This design was run with modified .lib files in place of the original ASAP7 PDK's. Gate delays, capacitances and power were changed (see the excerpt below), so these are not the results of the original ASAP7. The PDK's .lef, .gds and wire RC files are unchanged.

--- config.mk ---
export PLATFORM = asap7
export DESIGN_NAME = hcms_rx
export DESIGN_NICKNAME = d
export VERILOG_FILES = /design/src/rtl/hcms_pkg.sv /design/src/rtl/hcms_rx_sync.sv /design/src/rtl/hcms_rx.sv
export SDC_FILE = /design/constraint.sdc
export NUM_CORES = 1
export LEC_CHECK = 0
export ABC_CLOCK_PERIOD_IN_PS = 490
export BC_NLDM_LIB_FILES = /design/modified/asap7sc7p5t_AO_RVT_FF_nldm_211120.lib /design/modified/asap7sc7p5t_INVBUF_RVT_FF_nldm_220122.lib /design/modified/asap7sc7p5t_OA_RVT_FF_nldm_211120.lib /design/modified/asap7sc7p5t_SIMPLE_RVT_FF_nldm_211120.lib /design/modified/asap7sc7p5t_SEQ_RVT_FF_nldm_220123.lib
export BUFFER_PORTS_ARGS = -buffer_cell BUFx4_ASAP7_75t_R
export CORE_ASPECT_RATIO = 1.5
export CORE_MARGIN = 3
export CORE_UTILIZATION = 30
export CORNER = BC
export DETAILED_ROUTE_END_ITERATION = 12
export PLACE_DENSITY_LB_ADDON = 0.15
export SKIP_CTS_REPAIR_TIMING = 1
export SLEW_MARGIN = 10
export SYNTH_ARGS = -nofsm -noshare
export SYNTH_HDL_FRONTEND = slang
export SYNTH_SLANG_ARGS = --single-unit
--- constraint.sdc ---
# times in ps, capacitances in fF
create_clock -name i_clk -period 490 [get_ports i_clk]
set_input_delay 24.5 -clock i_clk [delete_from_list [all_inputs] [get_ports i_clk]]
set_output_delay 24.5 -clock i_clk [all_outputs]
set_load 2 [all_outputs]
--- src/rtl/hcms_pkg.sv ---
// Shared HCMS-29xx definitions: register select codes, control-word fields,
// reset values and display geometry. Imported by both the transmit and receive sides.
package hcms_pkg;

  localparam logic HCMS_DATA_REGISTER    = 1'b0;
  localparam logic HCMS_COMMAND_REGISTER = 1'b1;

  localparam int COLS_PER_CHAR = 5;
  localparam int ROWS_PER_COL  = 8;

  // Control word layout: bit 7 selects the word, the rest is payload.
  localparam int CW_SELECT_BIT     = 7;
  localparam int CW0_NORMAL_BIT    = 6;
  localparam int CW0_PEAK_MSB      = 5;
  localparam int CW0_PEAK_LSB      = 4;
  localparam int CW0_BRIGHT_MSB    = 3;
  localparam int CW0_BRIGHT_LSB    = 0;
  localparam int CW1_DOUT_MODE_BIT = 0;
  localparam int CW1_PRESCALE_BIT  = 1;

  localparam logic [7:0] CW0_RESET = 8'h00;
  localparam logic [7:0] CW1_RESET = 8'h00;

  typedef enum logic [1:0] {
    RX_IDLE      = 2'd0,
    RX_SHIFT_DOT = 2'd1,
    RX_SHIFT_CMD = 2'd2
  } hcms_rx_state_e;

  function automatic logic cw_targets_cw1(input logic [7:0] cw);
    return cw[CW_SELECT_BIT];
  endfunction

  function automatic logic [7:0] cw_payload(input logic [7:0] cw);
    logic [7:0] p;
    p = cw;
    p[CW_SELECT_BIT] = 1'b0;
    return p;
  endfunction

endpackage

--- src/rtl/hcms_rx_sync.sv ---
// Multi-flop synchronizer for one asynchronous HCMS line, with rise/fall detect
// on the synchronized value.
module hcms_rx_sync #(
  parameter int   STAGES  = 2,
  parameter logic RST_VAL = 1'b0
) (
  input  logic i_clk,
  input  logic r_reset,
  input  logic din,
  output logic q,
  output logic rise,
  output logic fall
);

  logic [STAGES-1:0] chain_r;
  logic              prev_r;

  // Synchronizer chain plus one history flop for edge detection.
  always_ff @(posedge i_clk) begin
    if (r_reset) begin
      chain_r <= {STAGES{RST_VAL}};
      prev_r  <= RST_VAL;
    end else begin
      chain_r <= {chain_r[STAGES-2:0], din};
      prev_r  <= chain_r[STAGES-1];
    end
  end

  assign q    = chain_r[STAGES-1];
  assign rise = q & ~prev_r;
  assign fall = ~q & prev_r;

endmodule

--- src/rtl/hcms_rx.sv ---
// HCMS-29xx display-side receiver: rebuilds dot latch and control words from the
// oversampled serial lines. Define HCMS_RX_ERR_EN to add frame-error reporting.
module hcms_rx
  import hcms_pkg::*;
#(
  parameter int NUM_CHARS   = 4,
  parameter int SYNC_STAGES = 2
) (
  input  logic                                        i_clk,
  input  logic                                        r_reset,
  input  logic                                        i_hcms_data,
  input  logic                                        i_hcms_clock,
  input  logic                                        i_hcms_regsel,
  input  logic                                        i_hcms_ncs,
  input  logic                                        i_hcms_reset,
  input  logic [$clog2(NUM_CHARS*COLS_PER_CHAR)-1:0]  i_col_addr,
  output logic [7:0]                                  o_col_data,
  output logic [7:0]                                  o_cw0,
  output logic [7:0]                                  o_cw1,
  output logic                                        o_blank,
  output logic                                        o_dot_valid,
  output logic                                        o_cw_valid
`ifdef HCMS_RX_ERR_EN
  ,
  output logic                                        o_err_frame,
  output logic [7:0]                                  o_err_count
`endif
);

  localparam int NUM_COLS = NUM_CHARS * COLS_PER_CHAR;
  localparam int DOT_BITS = NUM_COLS * ROWS_PER_COL;

  logic data_s, regsel_s, drst_s;
  logic sclk_rise_s, ncs_rise_s, ncs_fall_s;
  logic unused_edges_s;
  logic data_rise_s, data_fall_s, sclk_q_s, sclk_fall_s;
  logic regsel_rise_s, regsel_fall_s, ncs_q_s, drst_rise_s, drst_fall_s;

  hcms_rx_sync #(.STAGES(SYNC_STAGES), .RST_VAL(1'b0)) u_sync_data (
    .i_clk(i_clk), .r_reset(r_reset), .din(i_hcms_data),
    .q(data_s), .rise(data_rise_s), .fall(data_fall_s));

  hcms_rx_sync #(.STAGES(SYNC_STAGES), .RST_VAL(1'b0)) u_sync_clock (
    .i_clk(i_clk), .r_reset(r_reset), .din(i_hcms_clock),
    .q(sclk_q_s), .rise(sclk_rise_s), .fall(sclk_fall_s));

  hcms_rx_sync #(.STAGES(SYNC_STAGES), .RST_VAL(1'b0)) u_sync_regsel (
    .i_clk(i_clk), .r_reset(r_reset), .din(i_hcms_regsel),
    .q(regsel_s), .rise(regsel_rise_s), .fall(regsel_fall_s));

  hcms_rx_sync #(.STAGES(SYNC_STAGES), .RST_VAL(1'b1)) u_sync_ncs (
    .i_clk(i_clk), .r_reset(r_reset), .din(i_hcms_ncs),
    .q(ncs_q_s), .rise(ncs_rise_s), .fall(ncs_fall_s));

  hcms_rx_sync #(.STAGES(SYNC_STAGES), .RST_VAL(1'b1)) u_sync_reset (
    .i_clk(i_clk), .r_reset(r_reset), .din(i_hcms_reset),
    .q(drst_s), .rise(drst_rise_s), .fall(drst_fall_s));

  assign unused_edges_s = ^{data_rise_s, data_fall_s, sclk_q_s, sclk_fall_s,
                            regsel_rise_s, regsel_fall_s, ncs_q_s, drst_rise_s, drst_fall_s};

  hcms_rx_state_e state_r, state_nxt_s;
  logic shift_dot_s, shift_cmd_s, end_dot_s, end_cmd_s, start_s, abort_s;

  // State register.
  always_ff @(posedge i_clk) begin
    if (r_reset) begin
      state_r <= RX_IDLE;
    end else begin
      state_r <= state_nxt_s;
    end
  end

  // Next-state logic; a low display reset forces IDLE from any state.
  always_comb begin
    state_nxt_s = state_r;
    if (!drst_s) begin
      state_nxt_s = RX_IDLE;
    end else begin
      case (state_r)
        RX_IDLE: begin
          if (ncs_fall_s) begin
            state_nxt_s = (regsel_s == HCMS_COMMAND_REGISTER) ? RX_SHIFT_CMD : RX_SHIFT_DOT;
          end else begin
            state_nxt_s = RX_IDLE;
          end
        end
        RX_SHIFT_DOT, RX_SHIFT_CMD: begin
          if (ncs_rise_s) begin
            state_nxt_s = RX_IDLE;
          end else begin
            state_nxt_s = state_r;
          end
        end
        default: state_nxt_s = RX_IDLE;
      endcase
    end
  end

  // Per-state datapath controls.
  always_comb begin
    shift_dot_s = 1'b0;
    shift_cmd_s = 1'b0;
    end_dot_s   = 1'b0;
    end_cmd_s   = 1'b0;
    start_s     = 1'b0;
    abort_s     = 1'b0;
    if (!drst_s) begin
      abort_s = (state_r != RX_IDLE);
    end else begin
      case (state_r)
        RX_IDLE:      start_s = ncs_fall_s;
        RX_SHIFT_DOT: begin
          shift_dot_s = sclk_rise_s;
          end_dot_s   = ncs_rise_s;
        end
        RX_SHIFT_CMD: begin
          shift_cmd_s = sclk_rise_s;
          end_cmd_s   = ncs_rise_s;
        end
        default: start_s = 1'b0;
      endcase
    end
  end

  logic [DOT_BITS-1:0] sr_r, sr_nxt_s, latch_r;
  logic [7:0]          cmd_r, cmd_nxt_s, cnt_r, cnt_nxt_s;
  logic [7:0]          cw0_r, cw1_r, col_r;
  logic                dot_valid_r, cw_valid_r;

  // Shift-before-latch: a shift coinciding with ncs rise is included in the latched value.
  always_comb begin
    sr_nxt_s  = shift_dot_s ? {sr_r[DOT_BITS-2:0], data_s} : sr_r;
    cmd_nxt_s = shift_cmd_s ? {cmd_r[6:0], data_s} : cmd_r;
    if ((shift_dot_s || shift_cmd_s) && (cnt_r != 8'hFF)) begin
      cnt_nxt_s = cnt_r + 8'd1;
    end else begin
      cnt_nxt_s = cnt_r;
    end
  end

  // Shift registers, dot latch, control words and update strobes.
  always_ff @(posedge i_clk) begin
    if (r_reset || !drst_s) begin
      sr_r        <= '0;
      latch_r     <= '0;
      cmd_r       <= 8'h00;
      cnt_r       <= 8'h00;
      cw0_r       <= CW0_RESET;
      cw1_r       <= CW1_RESET;
      dot_valid_r <= 1'b0;
      cw_valid_r  <= 1'b0;
    end else begin
      sr_r        <= sr_nxt_s;
      cmd_r       <= cmd_nxt_s;
      cnt_r       <= start_s ? 8'h00 : cnt_nxt_s;
      dot_valid_r <= 1'b0;
      cw_valid_r  <= 1'b0;
      if (end_dot_s && (cnt_nxt_s != 8'h00)) begin
        latch_r     <= sr_nxt_s;
        dot_valid_r <= 1'b1;
      end else begin
        latch_r     <= latch_r;
      end
      // The select bit only routes the word; it is not stored.
      if (end_cmd_s && (cnt_nxt_s >= 8'd8)) begin
        cw_valid_r <= 1'b1;
        if (cw_targets_cw1(cmd_nxt_s)) begin
          cw1_r <= cw_payload(cmd_nxt_s);
        end else begin
          cw0_r <= cw_payload(cmd_nxt_s);
        end
      end else begin
        cw0_r <= cw0_r;
      end
    end
  end

  logic [ROWS_PER_COL-1:0] col_s [NUM_COLS];

  for (genvar k = 0; k < NUM_COLS; k++) begin : g_col
    assign col_s[k] = latch_r[DOT_BITS-1-ROWS_PER_COL*k -: ROWS_PER_COL];
  end

  // Column read port; addresses beyond the chain read as blank.
  always_ff @(posedge i_clk) begin
    if (r_reset) begin
      col_r <= 8'h00;
    end else if (int'(i_col_addr) < NUM_COLS) begin
      col_r <= col_s[i_col_addr];
    end else begin
      col_r <= 8'h00;
    end
  end

  assign o_col_data  = col_r;
  assign o_cw0       = cw0_r;
  assign o_cw1       = cw1_r;
  assign o_blank     = ~cw0_r[CW0_NORMAL_BIT];
  assign o_dot_valid = dot_valid_r;
  assign o_cw_valid  = cw_valid_r;

`ifdef HCMS_RX_ERR_EN
  logic       err_s, err_frame_r;
  logic [7:0] err_cnt_r;

  always_comb begin
    err_s = abort_s
         || (end_dot_s && (cnt_nxt_s[2:0] != 3'd0))
         || (end_cmd_s && (cnt_nxt_s != 8'd8));
  end

  // Error pulse and saturating counter survive display resets.
  always_ff @(posedge i_clk) begin
    if (r_reset) begin
      err_frame_r <= 1'b0;
      err_cnt_r   <= 8'h00;
    end else begin
      err_frame_r <= err_s;
      if (err_s && (err_cnt_r != 8'hFF)) begin
        err_cnt_r <= err_cnt_r + 8'd1;
      end else begin
        err_cnt_r <= err_cnt_r;
      end
    end
  end

  assign o_err_frame = err_frame_r;
  assign o_err_count = err_cnt_r;
`endif

endmodule
--- asap7_excerpts/config.mk ---
# From asap7/config.mk (excerpt)
# The design's config.mk overrides what is set with ?=.
export DONT_USE_CELLS          = *x1p*_ASAP7* *xp*_ASAP7*
export DONT_USE_CELLS          += SDF* ICG*
export IO_PLACER_H             ?= M4
export IO_PLACER_V             ?= M5
export PLACE_DENSITY ?= 0.60
export MIN_ROUTING_LAYER       ?= M2
export MIN_CLK_ROUTING_LAYER   ?= M4
export MAX_ROUTING_LAYER       ?= M7
--- asap7_excerpts/tech.lef ---
# From asap7/lef/asap7_tech_1x_201209.lef (excerpt)
LAYER M1
  TYPE ROUTING ;
  DIRECTION VERTICAL ;
  PITCH 0.036 ;
  WIDTH 0.018 ;
END M1
LAYER M2
  TYPE ROUTING ;
  DIRECTION HORIZONTAL ;
  WIDTH 0.018 ;
  PITCH 0.045 0.036 ;
END M2
LAYER M3
  TYPE ROUTING ;
  DIRECTION VERTICAL ;
  PITCH 0.036 ;
  WIDTH 0.018 ;
END M3
LAYER M4
  TYPE ROUTING ;
  DIRECTION HORIZONTAL ;
  PITCH 0.048 ;
  WIDTH 0.024 ;
END M4
LAYER M5
  TYPE ROUTING ;
  DIRECTION VERTICAL ;
  PITCH 0.048 ;
  WIDTH 0.024 ;
END M5
LAYER M6
  TYPE ROUTING ;
  DIRECTION HORIZONTAL ;
  PITCH 0.064 ;
  WIDTH 0.032 ;
END M6
LAYER M7
  TYPE ROUTING ;
  DIRECTION VERTICAL ;
  PITCH 0.064 ;
  WIDTH 0.032 ;
  TYPE ROUTING ;
  DIRECTION VERTICAL ;
END M7
# From asap7/lef/asap7sc7p5t_28_R_1x_220121a.lef (excerpt)
SITE asap7sc7p5t
  CLASS CORE ;
  SIZE 0.054 BY 0.270 ;
END asap7sc7p5t
--- asap7_excerpts/setRC.tcl ---
# From asap7/setRC.tcl (excerpt)
# Resistance in kohm and capacitance in fF, per um of wire. Final timing uses extracted values instead.
set_layer_rc -layer M2 -resistance 4.62311E-02 -capacitance 1.84542E-01
set_layer_rc -layer M3 -resistance 3.63251E-02 -capacitance 1.53955E-01
set_layer_rc -layer M4 -resistance 2.03083E-02 -capacitance 1.89434E-01
set_layer_rc -layer M5 -resistance 1.93005E-02 -capacitance 1.71593E-01
set_layer_rc -layer M6 -resistance 1.18619E-02 -capacitance 1.76146E-01
set_layer_rc -layer M7 -resistance 1.25311E-02 -capacitance 1.47030E-01
set_wire_rc -signal -resistance 3.23151E-02 -capacitance 1.73323E-01
set_wire_rc -clock -resistance 5.13971E-02 -capacitance 1.44549E-01
--- asap7_excerpts/modified/cells.lib ---
/* Modified .lib (not the original ASAP7 values) */
/* An excerpt, not the whole library; the values are the modified ones that the flow read. It holds,
   for a selection of cell families, the type with the most total area after synthesis of the first
   run. Some cells of the worst setup path after layout of the first run are included. Some of that
   path's arcs have their delay table, with only the index points near the path's slews and loads.
   Where several tables fit an arc's edges, the slowest sets its delay; tables that set no delay on
   this path are left out. The other tables are samples, cut to their first index points. All files
   have the units and conditions of the first. Everything else is left out. */
/* /design/modified/asap7sc7p5t_AO_RVT_FF_nldm_211120.lib (modified) */
library (asap7sc7p5t_AO_RVT_FF_nldm_211120) {
  delay_model : table_lookup;
  capacitive_load_unit (1,ff);
  leakage_power_unit : "1pW";
  time_unit : "1ps";
  voltage_unit : "1V";
  nom_voltage : 0.77;
  lu_table_template (delay_template_7x7_x1) {
    variable_1 : input_net_transition;
    variable_2 : total_output_net_capacitance;
  }
  power_lut_template (power_template_7x7_x1) {
    variable_1 : input_transition_time;
    variable_2 : total_output_net_capacitance;
  }
  cell (AO21x1_ASAP7_75t_R) {
    area : 0.08748;
    leakage_power () {
      value : 165.671;
    }
    pin (Y) {
      direction : output;
      function : "(A1 * A2) + (B)";
      max_capacitance : 46.08;
      internal_power () {
        related_pin : "B";
        when : "(!A1 * !A2)";
        rise_power (power_template_7x7_x1) {
          index_1 ("5, 10");
          index_2 ("0.72, 1.44, 2.88");
          values ( \
            "0.104633, 0.109555, 0.113824", \
            "0.0996089, 0.103659, 0.108078" \
          );
        }
      }
    }
    pin (A1) {
      direction : input;
      capacitance : 0.558007;
      rise_capacitance : 0.558007;
      fall_capacitance : 0.550437;
    }
    pin (A2) {
      direction : input;
      capacitance : 0.570756;
      rise_capacitance : 0.570756;
      fall_capacitance : 0.570601;
    }
    pin (B) {
      direction : input;
      capacitance : 0.571017;
      rise_capacitance : 0.564136;
      fall_capacitance : 0.571017;
    }
  }
  cell (AO221x2_ASAP7_75t_R) {
    area : 0.16038;
    pin (Y) {
      direction : output;
      function : "(A1 * A2) + (B1 * B2) + (C)";
      max_capacitance : 92.16;
      timing () {
        related_pin : "A2";
        timing_sense : positive_unate;
        timing_type : combinational;
        when : "(A1 * B1 * !B2 * !C)";
        cell_fall (delay_template_7x7_x1) {
          index_1 ("20, 40, 80");
          index_2 ("2.88, 5.76");
          values ( \
            "51.7008, 59.4849", \
            "56.867, 64.7021", \
            "64.8346, 72.9095" \
          );
        }
      }
    }
    pin (A1) {
      direction : input;
      capacitance : 0.47155;
      rise_capacitance : 0.465026;
      fall_capacitance : 0.47155;
    }
    pin (A2) {
      direction : input;
      capacitance : 0.440486;
      rise_capacitance : 0.4386;
      fall_capacitance : 0.440486;
    }
    pin (B1) {
      direction : input;
      capacitance : 0.513566;
      rise_capacitance : 0.513487;
      fall_capacitance : 0.513566;
    }
    pin (B2) {
      direction : input;
      capacitance : 0.483418;
      rise_capacitance : 0.483418;
      fall_capacitance : 0.479197;
    }
    pin (C) {
      direction : input;
      capacitance : 0.480598;
      rise_capacitance : 0.474032;
      fall_capacitance : 0.480598;
    }
  }
}
/* /design/modified/asap7sc7p5t_INVBUF_RVT_FF_nldm_220122.lib (modified) */
library (asap7sc7p5t_INVBUF_RVT_FF_nldm_211120) {
  lu_table_template (delay_template_7x7_x1) {
    variable_1 : input_net_transition;
    variable_2 : total_output_net_capacitance;
  }
  cell (BUFx2_ASAP7_75t_R) {
    area : 0.0729;
    leakage_power () {
      value : 107.853;
    }
    pin (Y) {
      direction : output;
      function : "A";
      max_capacitance : 92.16;
    }
    pin (A) {
      direction : input;
      capacitance : 0.669369;
      rise_capacitance : 0.669369;
      fall_capacitance : 0.668979;
    }
  }
  cell (BUFx3_ASAP7_75t_R) {
    area : 0.08748;
    pin (Y) {
      direction : output;
      function : "A";
      max_capacitance : 92.16;
      timing () {
        related_pin : "A";
        timing_sense : positive_unate;
        timing_type : combinational;
        cell_fall (delay_template_7x7_x1) {
          index_1 ("10, 20, 40");
          index_2 ("11.52, 23.04, 46.08");
          values ( \
            "25.6592, 35.8399, 55.8934", \
            "29.1294, 39.3019, 59.3342", \
            "34.648, 44.8688, 64.9116" \
          );
        }
      }
    }
    pin (A) {
      direction : input;
      capacitance : 0.804475;
      rise_capacitance : 0.804305;
      fall_capacitance : 0.804475;
    }
  }
  cell (INVx1_ASAP7_75t_R) {
    area : 0.04374;
    leakage_power () {
      value : 68.8202;
    }
    pin (Y) {
      direction : output;
      function : "!A";
      max_capacitance : 46.08;
      timing () {
        related_pin : "A";
        timing_sense : negative_unate;
        timing_type : combinational;
        cell_rise (delay_template_7x7_x1) {
          index_1 ("5, 10, 20");
          index_2 ("0.72, 1.44");
          values ( \
            "7.36173, 10.1609", \
            "9.45669, 12.5445", \
            "12.4215, 16.5231" \
          );
        }
      }
    }
    pin (A) {
      direction : input;
      capacitance : 0.881994;
      rise_capacitance : 0.881945;
      fall_capacitance : 0.881994;
    }
  }
}
/* /design/modified/asap7sc7p5t_OA_RVT_FF_nldm_211120.lib (modified) */
library (asap7sc7p5t_OA_RVT_FF_nldm_211120) {
  lu_table_template (delay_template_7x7_x1) {
    variable_1 : input_net_transition;
    variable_2 : total_output_net_capacitance;
  }
  power_lut_template (power_template_7x7_x1) {
    variable_1 : input_transition_time;
    variable_2 : total_output_net_capacitance;
  }
  cell (OA211x2_ASAP7_75t_R) {
    area : 0.11664;
    leakage_power () {
      value : 169.2;
    }
    pin (Y) {
      direction : output;
      function : "(A1 * B * C) + (A2 * B * C)";
      max_capacitance : 92.16;
      timing () {
        related_pin : "A2";
        timing_sense : positive_unate;
        timing_type : combinational;
        cell_fall (delay_template_7x7_x1) {
          index_1 ("80, 160, 320");
          index_2 ("1.44, 2.88");
          values ( \
            "41.0783, 44.0406", \
            "53.3726, 56.6086", \
            "71.5161, 75.0971" \
          );
        }
      }
      internal_power () {
        related_pin : "C";
        when : "(!A1 * A2 * B)";
        rise_power (power_template_7x7_x1) {
          index_1 ("5, 10");
          index_2 ("1.44, 2.88");
          values ( \
            "0.258802, 0.265568", \
            "0.256402, 0.262939" \
          );
        }
      }
    }
    pin (A1) {
      direction : input;
      capacitance : 0.481638;
      rise_capacitance : 0.477609;
      fall_capacitance : 0.481638;
    }
    pin (A2) {
      direction : input;
      capacitance : 0.507673;
      rise_capacitance : 0.50736;
      fall_capacitance : 0.507673;
    }
    pin (B) {
      direction : input;
      capacitance : 0.388945;
      rise_capacitance : 0.388945;
      fall_capacitance : 0.382959;
    }
    pin (C) {
      direction : input;
      capacitance : 0.398062;
      rise_capacitance : 0.398062;
      fall_capacitance : 0.390836;
    }
  }
}
/* /design/modified/asap7sc7p5t_SIMPLE_RVT_FF_nldm_211120.lib (modified) */
library (asap7sc7p5t_SIMPLE_RVT_FF_nldm_250407) {
  lu_table_template (delay_template_7x7) {
    variable_1 : input_net_transition;
    variable_2 : total_output_net_capacitance;
  }
  cell (AND2x2_ASAP7_75t_R) {
    area : 0.08748;
    cell_leakage_power : 201.971;
    leakage_power () {
      value : 201.971;
    }
    pin (Y) {
      direction : output;
      function : "(A * B)";
      max_capacitance : 92.16;
      timing () {
        related_pin : "A";
        timing_sense : positive_unate;
        timing_type : combinational;
        cell_rise (delay_template_7x7) {
          index_1 ("5, 10");
          index_2 ("1.44, 2.88");
          values ( \
            "22.2829, 26.0984", \
            "23.7702, 27.5821" \
          );
        }
      }
    }
    pin (A) {
      direction : input;
      capacitance : 0.497664;
      rise_capacitance : 0.497664;
      fall_capacitance : 0.487728;
    }
    pin (B) {
      direction : input;
      capacitance : 0.50777;
      rise_capacitance : 0.507002;
      fall_capacitance : 0.50777;
    }
  }
  cell (NAND2x1_ASAP7_75t_R) {
    area : 0.08748;
    cell_leakage_power : 154.078;
    leakage_power () {
      value : 154.078;
    }
    pin (Y) {
      direction : output;
      function : "(!A) + (!B)";
      max_capacitance : 46.08;
      timing () {
        related_pin : "A";
        timing_sense : negative_unate;
        timing_type : combinational;
        cell_rise (delay_template_7x7) {
          index_1 ("5, 10");
          index_2 ("0.72, 1.44");
          values ( \
            "10.159, 12.7819", \
            "12.3061, 14.9447" \
          );
        }
      }
    }
    pin (A) {
      direction : input;
      capacitance : 1.19767;
      rise_capacitance : 1.19767;
      fall_capacitance : 1.16029;
    }
    pin (B) {
      direction : input;
      capacitance : 1.19941;
      rise_capacitance : 1.19762;
      fall_capacitance : 1.19941;
    }
  }
  cell (NOR2x1_ASAP7_75t_R) {
    area : 0.08748;
    cell_leakage_power : 116.976;
    leakage_power () {
      value : 116.976;
    }
    pin (Y) {
      direction : output;
      function : "(!A * !B)";
      max_capacitance : 46.08;
      timing () {
        related_pin : "A";
        timing_sense : negative_unate;
        timing_type : combinational;
        cell_rise (delay_template_7x7) {
          index_1 ("5, 10");
          index_2 ("0.72, 1.44");
          values ( \
            "9.88478, 12.6369", \
            "11.6603, 14.5002" \
          );
        }
      }
    }
    pin (A) {
      direction : input;
      capacitance : 0.99139;
      rise_capacitance : 0.958003;
      fall_capacitance : 0.99139;
    }
    pin (B) {
      direction : input;
      capacitance : 1.00481;
      rise_capacitance : 1.00481;
      fall_capacitance : 1.00303;
    }
  }
  cell (OR3x1_ASAP7_75t_R) {
    area : 0.08748;
    cell_leakage_power : 97.561;
    leakage_power () {
      value : 97.561;
    }
    pin (Y) {
      direction : output;
      function : "(A) + (B) + (C)";
      max_capacitance : 46.08;
      timing () {
        related_pin : "C";
        timing_sense : positive_unate;
        timing_type : combinational;
        cell_fall (delay_template_7x7) {
          index_1 ("40, 80");
          index_2 ("1.44, 2.88, 5.76");
          values ( \
            "36.6081, 42.4378, 52.4093", \
            "42.0483, 48.0497, 58.2367" \
          );
        }
      }
    }
    pin (A) {
      direction : input;
      capacitance : 0.601399;
      rise_capacitance : 0.601399;
      fall_capacitance : 0.60027;
    }
    pin (B) {
      direction : input;
      capacitance : 0.564132;
      rise_capacitance : 0.553343;
      fall_capacitance : 0.564132;
    }
    pin (C) {
      direction : input;
      capacitance : 0.594567;
      rise_capacitance : 0.58251;
      fall_capacitance : 0.594567;
    }
  }
  cell (TIELOx1_ASAP7_75t_R) {
    area : 0.04374;
    cell_leakage_power : 2.13651;
    leakage_power () {
      value : 2.13651;
    }
    pin (L) {
      direction : output;
      function : "0";
    }
  }
  cell (XOR2x2_ASAP7_75t_R) {
    area : 0.16038;
    cell_leakage_power : 285.473;
    leakage_power () {
      value : 285.473;
    }
    pin (Y) {
      direction : output;
      function : "(A * !B) + (!A * B)";
      max_capacitance : 92.16;
      timing () {
        related_pin : "A";
        timing_sense : non_unate;
        timing_type : combinational;
        cell_rise (delay_template_7x7) {
          index_1 ("5, 10");
          index_2 ("1.44, 2.88, 5.76");
          values ( \
            "39.1964, 43.5832, 51.0507", \
            "41.6862, 46.08, 53.546" \
          );
        }
      }
    }
    pin (A) {
      direction : input;
      capacitance : 1.20495;
      rise_capacitance : 1.11165;
      fall_capacitance : 1.20495;
    }
    pin (B) {
      direction : input;
      capacitance : 1.30891;
      rise_capacitance : 1.30891;
      fall_capacitance : 1.30099;
    }
  }
}
/* /design/modified/asap7sc7p5t_SEQ_RVT_FF_nldm_220123.lib (modified) */
library (asap7sc7p5t_SEQ_RVT_FF_nldm_220123) {
  lu_table_template (delay_template_7x7) {
    variable_1 : input_net_transition;
    variable_2 : total_output_net_capacitance;
  }
  power_lut_template (passive_power_template_7x1) {
    variable_1 : input_transition_time;
  }
  cell (DFFHQNx1_ASAP7_75t_R) {
    area : 0.2916;
    leakage_power () {
      value : 360.168;
    }
    pin (QN) {
      direction : output;
      function : "IQN";
      max_capacitance : 46.08;
      timing () {
        related_pin : "CLK";
        timing_sense : non_unate;
        timing_type : rising_edge;
        cell_fall (delay_template_7x7) {
          index_1 ("10, 20");
          index_2 ("1.44, 2.88, 5.76, 11.52");
          values ( \
            "44.7805, 51.714, 62.3448, 80.0603", \
            "48.0397, 54.9659, 65.6002, 83.352" \
          );
        }
      }
    }
    pin (CLK) {
      direction : input;
      capacitance : 0.574211;
      rise_capacitance : 0.569194;
      fall_capacitance : 0.574211;
      internal_power () {
        when : "(!D * !QN)";
        fall_power (passive_power_template_7x1) {
          index_1 ("5, 10");
          values ( \
            "1.08761, 1.07883" \
          );
        }
      }
    }
    pin (D) {
      direction : input;
      capacitance : 0.683485;
      rise_capacitance : 0.683485;
      fall_capacitance : 0.681182;
    }
    ff (IQN,IQNN) {
      clocked_on : "CLK";
      next_state : "!D";
    }
  }
}
Results with the modified .lib:
Yosys cells after proc, flatten, opt, wreduce, memory -nomap -nowiden
Cells that the tools add are included.
Word-level totals
  flip-flop bits (word level): 374
  input bits: 12
  output and inout port bits: 27
Cells by class
  mux-type cells: 22
  add/sub/neg operators: 1
  $lt $le $gt $ge: 3
  bitwise logic cells: 11
  reduce and logical (&&, ||, !) cells: 14
  equality and inequality tests: 4
Operator list (count)
  $mux 160: 1
  $bmux 8 s5: 1
  $mux 8: 4
  $mux 1: 12
  $add 8x1->8 const B: 1
  $ge 8x4->1 const B: 1
  $ne 8x8->1 const B: 1
  $reduce_bool 8->1: 1
  $reduce_or 2->1: 4
  $not 1->1: 7
  $ge 6x6->1 const B: 1
  $mux 2: 3
  $not 5->6: 1
  $lt 5x5->1 const B: 1
  $pmux 2 s2: 1
  $reduce_and 2->1: 2
  $and 1x1->1: 3
  $logic_and 1x1->1: 3
  $eq 2x1->1 const B: 1
  $eq 2x2->1 const B: 1
  $logic_not 2->1: 1
  $logic_or 1x1->1: 2
  $ne 2x2->1 const B: 1
  $logic_not 1->1: 1

Depth between registers and ports, before layout
Gate-level depths: netlist of the first run.
  word-level depth: 10
  mapped depth: 11
  mapped depth without buffers: 6

Modules after synthesis
From an unflattened synthesis of the first run, not the netlist that was laid out.
Second synthesis, totals
  cells, all modules: 2105
  area total of the unflattened synthesis: 269.861 um^2
By module, submodules not included
  hcms_rx: cells an instance 2055, instances 1, area each 262.353 um^2
  hcms_rx_sync: cells an instance 10, instances 5, area each 1.502 um^2

Least setup slack after synthesis of the first run
Ideal clock, no wire load.
  path type: register to register
  start: register cnt_r[1]
  end: register latch_r[59] (netlist: col_s[59])
  arrival: 380.3 ps
  library setup time: 14.6 ps
  stages on the path, launching flop included: 11
  buffers on the path: 4
  path slack: 95.1 ps
  clock period less this slack: 394.9 ps
  data required time: 475.4 ps
  path through: DFFHQNx1 -> OR4x1 -> OR5x1 -> BUFx3 -> OR3x1 -> AO221x1 -> BUFx3 -> NOR2x2 -> BUFx6f -> BUFx6f -> AOI211x1
On the way
  word-level cells in the longest chain between the ends: 5
Ends and longest elaborated chain
  start, declared: line hcms_rx.sv:127  | logic [7:0] cmd_r, cmd_nxt_s, cnt_r, cnt_nxt_s;
  start signal, assigned: line hcms_rx.sv:156  | cnt_r <= start_s ? 8'h00 : cnt_nxt_s;
  parallel branches: the longest is 2 deep, another holds $add 8x1->8
  $mux 8 *: line hcms_rx.sv:135  | if ((shift_dot_s || shift_cmd_s) && (cnt_r != 8'hFF)) begin
  $reduce_bool 8->1 *: line hcms_rx.sv:159  | if (end_dot_s && (cnt_nxt_s != 8'h00)) begin
  $logic_and 1x1->1 *: line hcms_rx.sv:159
  end signal, assigned: line hcms_rx.sv:160  | latch_r <= sr_nxt_s;
  end signal, assigned: line hcms_rx.sv:163  | latch_r <= latch_r;
  end, declared: line hcms_rx.sv:126  | logic [DOT_BITS-1:0] sr_r, sr_nxt_s, latch_r;
Every way passes the cells marked *.
A chain may end at the register's enable or synchronous reset.

Worst setup path in the final report of the first run
  start: register cnt_r[1]
  end: register latch_r[71] (netlist: col_s[71])
Same word-level chain as after synthesis.

Use of the excerpt's cells after synthesis of the first run
Instances and area
  DFFHQNx1: count 374, area of all instances 109.058 um^2
  AO21x1: count 346, area of all instances 30.268 um^2
  OA211x2: count 256, area of all instances 29.860 um^2
  AND2x2: count 179, area of all instances 15.659 um^2
  NOR2x1: count 170, area of all instances 14.872 um^2
  BUFx2: count 189, area of all instances 13.778 um^2
  NAND2x1: count 87, area of all instances 7.611 um^2
  INVx1: count 120, area of all instances 5.249 um^2
  OR3x1: count 32, area of all instances 2.799 um^2
  BUFx3: count 5, area of all instances 0.437 um^2
  XOR2x2: count 2, area of all instances 0.321 um^2
  TIELOx1: count 1, area of all instances 0.044 um^2
  types not in the excerpt (19): count 259, area of all instances 38.987 um^2
  total: count 2020, area of all instances 268.943 um^2

Cell delays on the worst setup path of the routed design of the first run
Loads are pin plus wire capacitance. Wire resistance can move a delay away from a plain table lookup.
Launch
  path type: register to register
  clock arrival at the launching flip-flop: 81.4 ps
Arc by arc
  DFFHQNx1: arc CLK -> QN, edge in and out rise -> fall, wire delay to the input 0.0 ps, input slew 18.2 ps, fanout 6, load capacitance 5.57 fF, arc delay 64.1 ps, output arrival 145.5 ps
  OR4x2: arc B -> Y, edge in and out fall -> fall, wire delay to the input 0.4 ps, input slew 46.2 ps, fanout 7, load capacitance 5.60 fF, arc delay 61.9 ps, output arrival 207.7 ps
  OR5x1: arc E -> Y, edge in and out fall -> fall, wire delay to the input 0.7 ps, input slew 31.8 ps, fanout 6, load capacitance 5.83 fF, arc delay 69.0 ps, output arrival 277.5 ps
  OR3x1: arc C -> Y, edge in and out fall -> fall, wire delay to the input 0.5 ps, input slew 51.4 ps, fanout 3, load capacitance 2.73 fF, arc delay 43.4 ps, output arrival 321.3 ps
  AO221x2: arc A2 -> Y, edge in and out fall -> fall, wire delay to the input 0.2 ps, input slew 25.8 ps, fanout 2, load capacitance 3.71 fF, arc delay 55.3 ps, output arrival 376.8 ps
  BUFx6f: arc A -> Y, edge in and out fall -> fall, wire delay to the input 0.2 ps, input slew 27.2 ps, fanout 15, load capacitance 14.72 fF, arc delay 24.4 ps, output arrival 401.4 ps
  BUFx3: arc A -> Y, edge in and out fall -> fall, wire delay to the input 5.4 ps, input slew 26.1 ps, fanout 46, load capacitance 36.42 fF, arc delay 39.0 ps, output arrival 445.8 ps
  OA211x2: arc A2 -> Y, edge in and out fall -> fall, wire delay to the input 25.9 ps, input slew 110.0 ps, fanout 1, load capacitance 0.92 fF, arc delay 44.6 ps, output arrival 516.3 ps
  AOI211x1: arc B -> Y, edge in and out fall -> rise, wire delay to the input 0.1 ps, input slew 14.9 ps, fanout 1, load capacitance 0.85 fF, arc delay 19.6 ps, output arrival 535.9 ps
End of the path
  arrival: 536.0 ps
  data required time: 552.7 ps
  path slack: 16.7 ps

Results with the modified .lib:
==> flow_metrics.tcl, run 1 <==
set metrics [dict create \
    dr.pass1.iters 4 \
    finalWirelength_mm 6.28 \
    fin_crit_sh_pct 96.6 \
    row_count 134 \
    rr_startpoint "cnt_r[1]" \
    syn_area_sq_um 269 \
    hold_violations 0 \
    netlist_instances 2020 \
    path_class "flop to flop" \
    clockBufferDepth 3 \
    dp.cells 2171 \
    wl_per_cell_um 2.82 \
    worstPathMaxFanout 46 \
    drt-initial-drc-count 331 \
    max_freq_mhz 2110 \
    holdPathStages 4 \
    die_w_um 30.4 \
    powerDensity_nw_per_um2 10200 \
    ys_ff_latch 374 \
    synth_cell_type_count 31 \
    ir_worst_vdd_uv 3400 \
    die_h_um 42.7 \
    wl_m2_mm 2.56 \
    endpoint_kind "flop" \
    synth-seq-area-share_pct 40.6 \
    diodes 0 \
    via_per_inst 7.87 \
    final_cell_mix "374 x DFFHQNx1, 346 x AO21x1, 256 x OA211x2" \
    finalSetupTns_ps 0 \
    dp_hpwl_mm 3.86 \
    io_buffers 36 \
    holdWs_ps 5.17 \
    startpoint_type "flop" \
    ys_warn_count 1 \
    ios 39 \
    final_net_count 1960 \
    cp.required_ps 553 \
    core_area_sq_um 883 \
    maxSlewViolCount 0 \
    layout-drive-gt1-share_pct 31.5 \
    min_from "i_col_addr[4]" \
    worstPathArrival_ps 536 \
    fillers 4015 \
    power.leakage_nw 350 \
    wl_m3_mm 3.37 \
    antenna_left 0 \
    wl_m4_um 260 \
    grt_overflow 0 \
    min_period_ps 473 \
    cap_violations 0 \
    start_util_pct 30.5 \
    hp-class "input pin to flop" \
    cts_buffers 19 \
    rrSetupSlack_ps 17 \
    status "completed" \
    numClockSinks 374 \
    min_to "o_col_data[2]" \
    setup_viol 0 \
    track_usage_pct 5.60 \
    cts_tree "done" \
    clock_latency_ps 84 \
    slew_headroom_pct 32.4 \
    vias 17500 \
    die_area_sq_um 1300 \
    clockRootBuffer "BUFx8" \
    h-tree-depth 1 \
    power_w 0.00285 \
    clk_pin_slew_ps 20 \
    worst_pin_slew_ps 216 \
    r2r_cells 8 \
    mostFrequentLayoutCell "DFFHQNx1" \
    syn_to_final_growth_pct 4.13 \
    first_global_vias 16300 \
    drc 0 \
    avgSynthCellArea_sq_um 0.133 \
    gp_congestion 0.537 \
    rsz0062_at_grt "no" \
    grt_max_degree 82 \
    grt_pass1_wl_mm 9.43 \
    stdcell_count 2228 \
    finalClockSkew_ps 9.47 \
    rr_endpoint "col_s[71]" \
]
## synthesized netlist by cell type (all sizes together)
master,instances,area [sq um]
XNOR2,1,0.175
OA211,256,29.9
OR5,3,0.350
AOI21,2,0.233
AND3,24,2.10
XOR2,2,0.321
INV,120,5.25
NAND3,1,0.160
OA21,24,2.45
NOR2,171,15.0
OAI21,11,1.28
AO22,2,0.262
AOI22,1,0.146
OA221,1,0.233
BUF,205,15.8
AND2,179,15.7
TIELO,1,0.0437
OR3,32,2.80
AND4,3,0.306
AOI221,1,0.204
AO221,1,0.146
NAND2,87,7.61
AND5,3,0.350
AO21,346,30.3
OR4,4,0.408
OR2,5,0.437
AOI211,160,28.0
DFFHQN,374,109
## metrics by stage
| step | setup slack [ps] | utilization (%) | cell area [sq um] |
|---|---|---|---|
| 2_1_floorplan | 95.1 | - | 269 |
| 3_3_place_gp | 42.5 | 30.7 | 271 |
| 3_5_place_dp | 30.7 | 30.7 | 271 |
| 4_1_cts | 23.0 | 31.5 | 278 |
| 5_1_grt | 0.988 | 31.7 | 280 |
| 6_report | 16.7 | 31.7 | 280 |
## state kept, by name, indices dropped and copies added, names as in the netlist
register	count
sr_r	160
u_sync_regsel.chain_r	2
u_sync_data.chain_r	2
cmd_r	8
u_sync_ncs.prev_r	1
u_sync_clock.prev_r	1
o_dot_valid	1
u_sync_reset.chain_r	2
state_r	2
o_cw_valid	1
o_cw0	7
u_sync_clock.chain_r	2
col_s	160
o_cw1	7
o_col_data	8
u_sync_ncs.chain_r	2
cnt_r	8
## worst max-delay path by stage
stage              from         to  slack (ps)  cells after the start
2_1_floorplan  cnt_r[1]  col_s[59]          95                     10
3_3_place_gp   cnt_r[1]  col_s[62]          43                      8
3_5_place_dp   cnt_r[1]  col_s[65]          31                      7
4_1_cts        cnt_r[1]  col_s[77]          23                      8
5_1_grt        cnt_r[1]  col_s[67]           1                      7
6_report       cnt_r[1]  col_s[71]          17                      8
## layout make-up
class	count	area (sq um)	area share, %
Clock buffer	26	6.37	2.28
Inverter	120	5.25	1.87
Sequential cell	374	109	38.9
Multi-Input combinational cell	1320	139	49.7
Tap cell	268	7.81	2.79
Timing Repair Buffer	111	11.4	4.07
Clock inverter	7	0.991	0.354
Tie cell	2	0.0875	0.0312
## logic make-up (layout without fill, tap and decap cells)
family / count (synthesis) / in the layout / synth area share (%)
buffers and inverters: 325 / 264 / 7.83
AOI/OAI and AO/OA: 805 / 805 / 34.6
and+or+nand+nor: 512 / 512 / 16.8
other: 1 / 2 / 0.0163
xor gates and xnor gates: 3 / 3 / 0.184
DFF: 374 / 374 / 40.6
## power breakdown
group | total (W) | leakage [nW] | switching [W] | internal [W]
clock network | 0.000976 | 8.65 | 0.000457 | 0.000518
registers | 0.00172 | 147 | 0.00000439 | 0.00172
logic | 0.000153 | 195 | 0.0000829 | 0.0000695
total | 0.00285 | 350 | 0.000544 | 0.00231
## worst max-delay path, cell delays in order, from the launching register on
cell and delay [ps]:
DFFHQNx1 64, OR4x2 62, OR5x1 69, OR3x1 43, AO221x2 55, BUFx6f 24
BUFx3 39, OA211x2 45, AOI211x1 20
## layer usage
| layer | up-vias | share of wire [%] | GRT usage [%] |
|---|---|---|---|
| M1 | 6916 | - | - |
| M2 | 10100 | 41 | 12.3 |
| M3 | 462 | 54 | 12.8 |
| M4 | 62 | 4.1 | 0.782 |
| M5 | 0 | 1.5 | 0.844 |
| M6 | 0 | 0 | 0 |
| M7 | - | 0 | 0 |
Power figures use the tool's default switching activity.
==> run 2: changes to the inputs <==
--- a/config.mk
+++ b/config.mk
@@ -8,6 +8,8 @@
 export ABC_CLOCK_PERIOD_IN_PS = 490
 export BC_NLDM_LIB_FILES = /design/modified/asap7sc7p5t_AO_RVT_FF_nldm_211120.lib /design/modified/asap7sc7p5t_INVBUF_RVT_FF_nldm_220122.lib /design/modified/asap7sc7p5t_OA_RVT_FF_nldm_211120.lib /design/modified/asap7sc7p5t_SIMPLE_RVT_FF_nldm_211120.lib /design/modified/asap7sc7p5t_SEQ_RVT_FF_nldm_220123.lib
 export BUFFER_PORTS_ARGS = -buffer_cell BUFx4_ASAP7_75t_R
+export CELL_PAD_IN_SITES_DETAIL_PLACEMENT = 2
+export CELL_PAD_IN_SITES_GLOBAL_PLACEMENT = 2
 export CORE_ASPECT_RATIO = 1.5
 export CORE_MARGIN = 3
 export CORE_UTILIZATION = 30
@@ -19,3 +21,4 @@
 export SYNTH_ARGS = -nofsm -noshare
 export SYNTH_HDL_FRONTEND = slang
 export SYNTH_SLANG_ARGS = --single-unit
+export TNS_END_PERCENT = 1
Results with the modified .lib:
==> run 2 against run 1 <==
Effect of this change:
- critical path depth rose by 1
- sequential cell count did not move
- cell count rose by 0.27%
- critical path type unchanged
- critical endpoint is now col_s[86]
- largest cell class unchanged
- highest routed layer unchanged
==> flow_metrics.tcl, run 2 (synthesized netlist as in run 1, its figures left out) <==
set metrics [dict create \
    place_ws_ps 45.6 \
    start_util_pct 30.5 \
    grt_pass1_wl_mm 10.1 \
    core_area_sq_um 883 \
    ios 39 \
    mostFrequentLayoutCell "DFFHQNx1" \
    maxSlewViolCount 0 \
    rr_startpoint "cnt_r[1]" \
    cap_violations 0 \
    vias 17500 \
    r2r_cells 9 \
    wl_per_cell_um 3.00 \
    drc 0 \
    syn_to_final_growth_pct 4.23 \
    power_w 0.00288 \
    worstPathArrival_ps 523 \
    path_delay_family "simple AND/OR/NAND/NOR gates" \
    min_to "o_col_data[1]" \
    hp-class "input pin to flop" \
    cts_tree "done" \
    powerDensity_nw_per_um2 10300 \
    first_global_vias 17200 \
    final_cell_mix "374 x DFFHQNx1, 346 x AO21x1, 256 x OA211x2" \
    critPathBufInv 3 \
    final_net_count 1966 \
    setup_viol 0 \
    dp_hpwl_mm 4.23 \
    die_h_um 42.7 \
    h-tree-depth 1 \
    dr.pass1.iters 4 \
    status "completed" \
    fin_crit_sh_pct 93.6 \
    layout-drive-gt1-share_pct 31.7 \
    row_count 134 \
    crit_chain "OR4x1 -> BUFx3 -> OR4x1 -> NAND2x1 -> AOI22x1 -> BUFx3 -> BUFx6f -> OA211x2 -> AOI211x1" \
    worst_pin_slew_ps 169 \
    track_usage_pct 6.00 \
    io_buffers 36 \
    via_per_inst 7.85 \
    clk_pin_slew_ps 17 \
    path_class "flop to flop" \
    holdPathStages 4 \
    power.leakage_nw 350 \
    clockRootBuffer "BUFx8" \
    hold_violations 0 \
    finalSetupTns_ps 0 \
    rrSetupSlack_ps 31 \
    die_area_sq_um 1300 \
    gp_congestion 0.540 \
    rr_endpoint "col_s[86]" \
    grt_max_degree 80 \
    drt-initial-drc-count 325 \
    grt_overflow 0 \
    critical_path.max_stage_delay_ps 63 \
    worstPathMaxFanout 79 \
    cts_buffers 19 \
    endpoint_kind "flop" \
    max_freq_mhz 2180 \
    finalWirelength_mm 6.70 \
    fillers 4578 \
    min_period_ps 459 \
    cp.required_ps 554 \
    antenna_left 0 \
    finalClockSkew_ps 10.2 \
    die_w_um 30.4 \
    diodes 0 \
    ir_worst_vdd_uv 3300 \
    numClockSinks 374 \
    slew_headroom_pct 47.1 \
    critPathSlowestCell "DFFHQNx1" \
    clockBufferDepth 3 \
    min_from "i_col_addr[3]" \
    clock_latency_ps 86 \
    setup_ws_ps 31.1 \
    rsz0062_at_grt "no" \
    startpoint_type "flop" \
]
run 2: metal layers:
layer | GRT usage, % | wire length [um] | up-vias
M5 | 0.789 | 82 | 0
M4 | 0.926 | 219 | 60
M1 | - | - | 6927
M2 | 13.3 | 2830 | 10300
M6 | 0 | 0 | 0
M3 | 13.6 | 3570 | 298
M7 | 0 | 0 | -
run 2: cell type report:
cell class | instances | area (sq um) | share of cell area, %
Multi-Input combinational cell | 1320 | 139 | 49.6
Tie cell | 2 | 0.0875 | 0.0312
Sequential cell | 374 | 109 | 38.9
Inverter | 120 | 5.25 | 1.87
Clock inverter | 6 | 0.700 | 0.250
Clock buffer | 27 | 6.79 | 2.42
Tap cell | 268 | 7.81 | 2.79
Timing Repair Buffer | 117 | 11.5 | 4.12
run 2: power breakdown:
group	internal, W	total (W)	switching (W)
sequential	0.00172	0.00172	0.00000420
clock	0.000551	0.00101	0.000458
combinational	0.0000664	0.000150	0.0000837
run 2: worst max-delay path by stage:
| stage | endpoint | slack, ps | from | depth (start not counted) |
|---|---|---|---|---|
| floorplan | col_s[59] | 95 | cnt_r[1] | 10 |
| global placement | col_s[131] | 52 | cnt_r[1] | 7 |
| detailed placement | col_s[142] | 46 | cnt_r[1] | 7 |
| CTS | col_s[158] | 40 | cnt_r[1] | 7 |
| global route | col_s[86] | 17 | cnt_r[1] | 9 |
| finish | col_s[86] | 31 | cnt_r[1] | 9 |
run 2: through the flow:
step | instances | utilization (%) | hold WS, ps | cell area, sq um
2_1_floorplan | 2021 | - | 31.0 | 269
3_3_place_gp | 2175 | 30.7 | 39.2 | 271
3_5_place_dp | 2175 | 30.7 | 39.2 | 271
4_1_cts | 2208 | 31.5 | -49.7 | 278
5_1_grt | 2234 | 31.7 | 5.64 | 280
6_report | 2234 | 31.7 | 10.8 | 280
run 2: worst register-to-register path: stages, from the launching register on:
cell,delay [ps]
DFFHQNx1,63
OR4x1,47
BUFx3,23
OR4x1,46
NAND2x1,39
AOI22x1,41
BUFx3,34
BUFx6f,28
OA211x2,98
AOI211x1,20
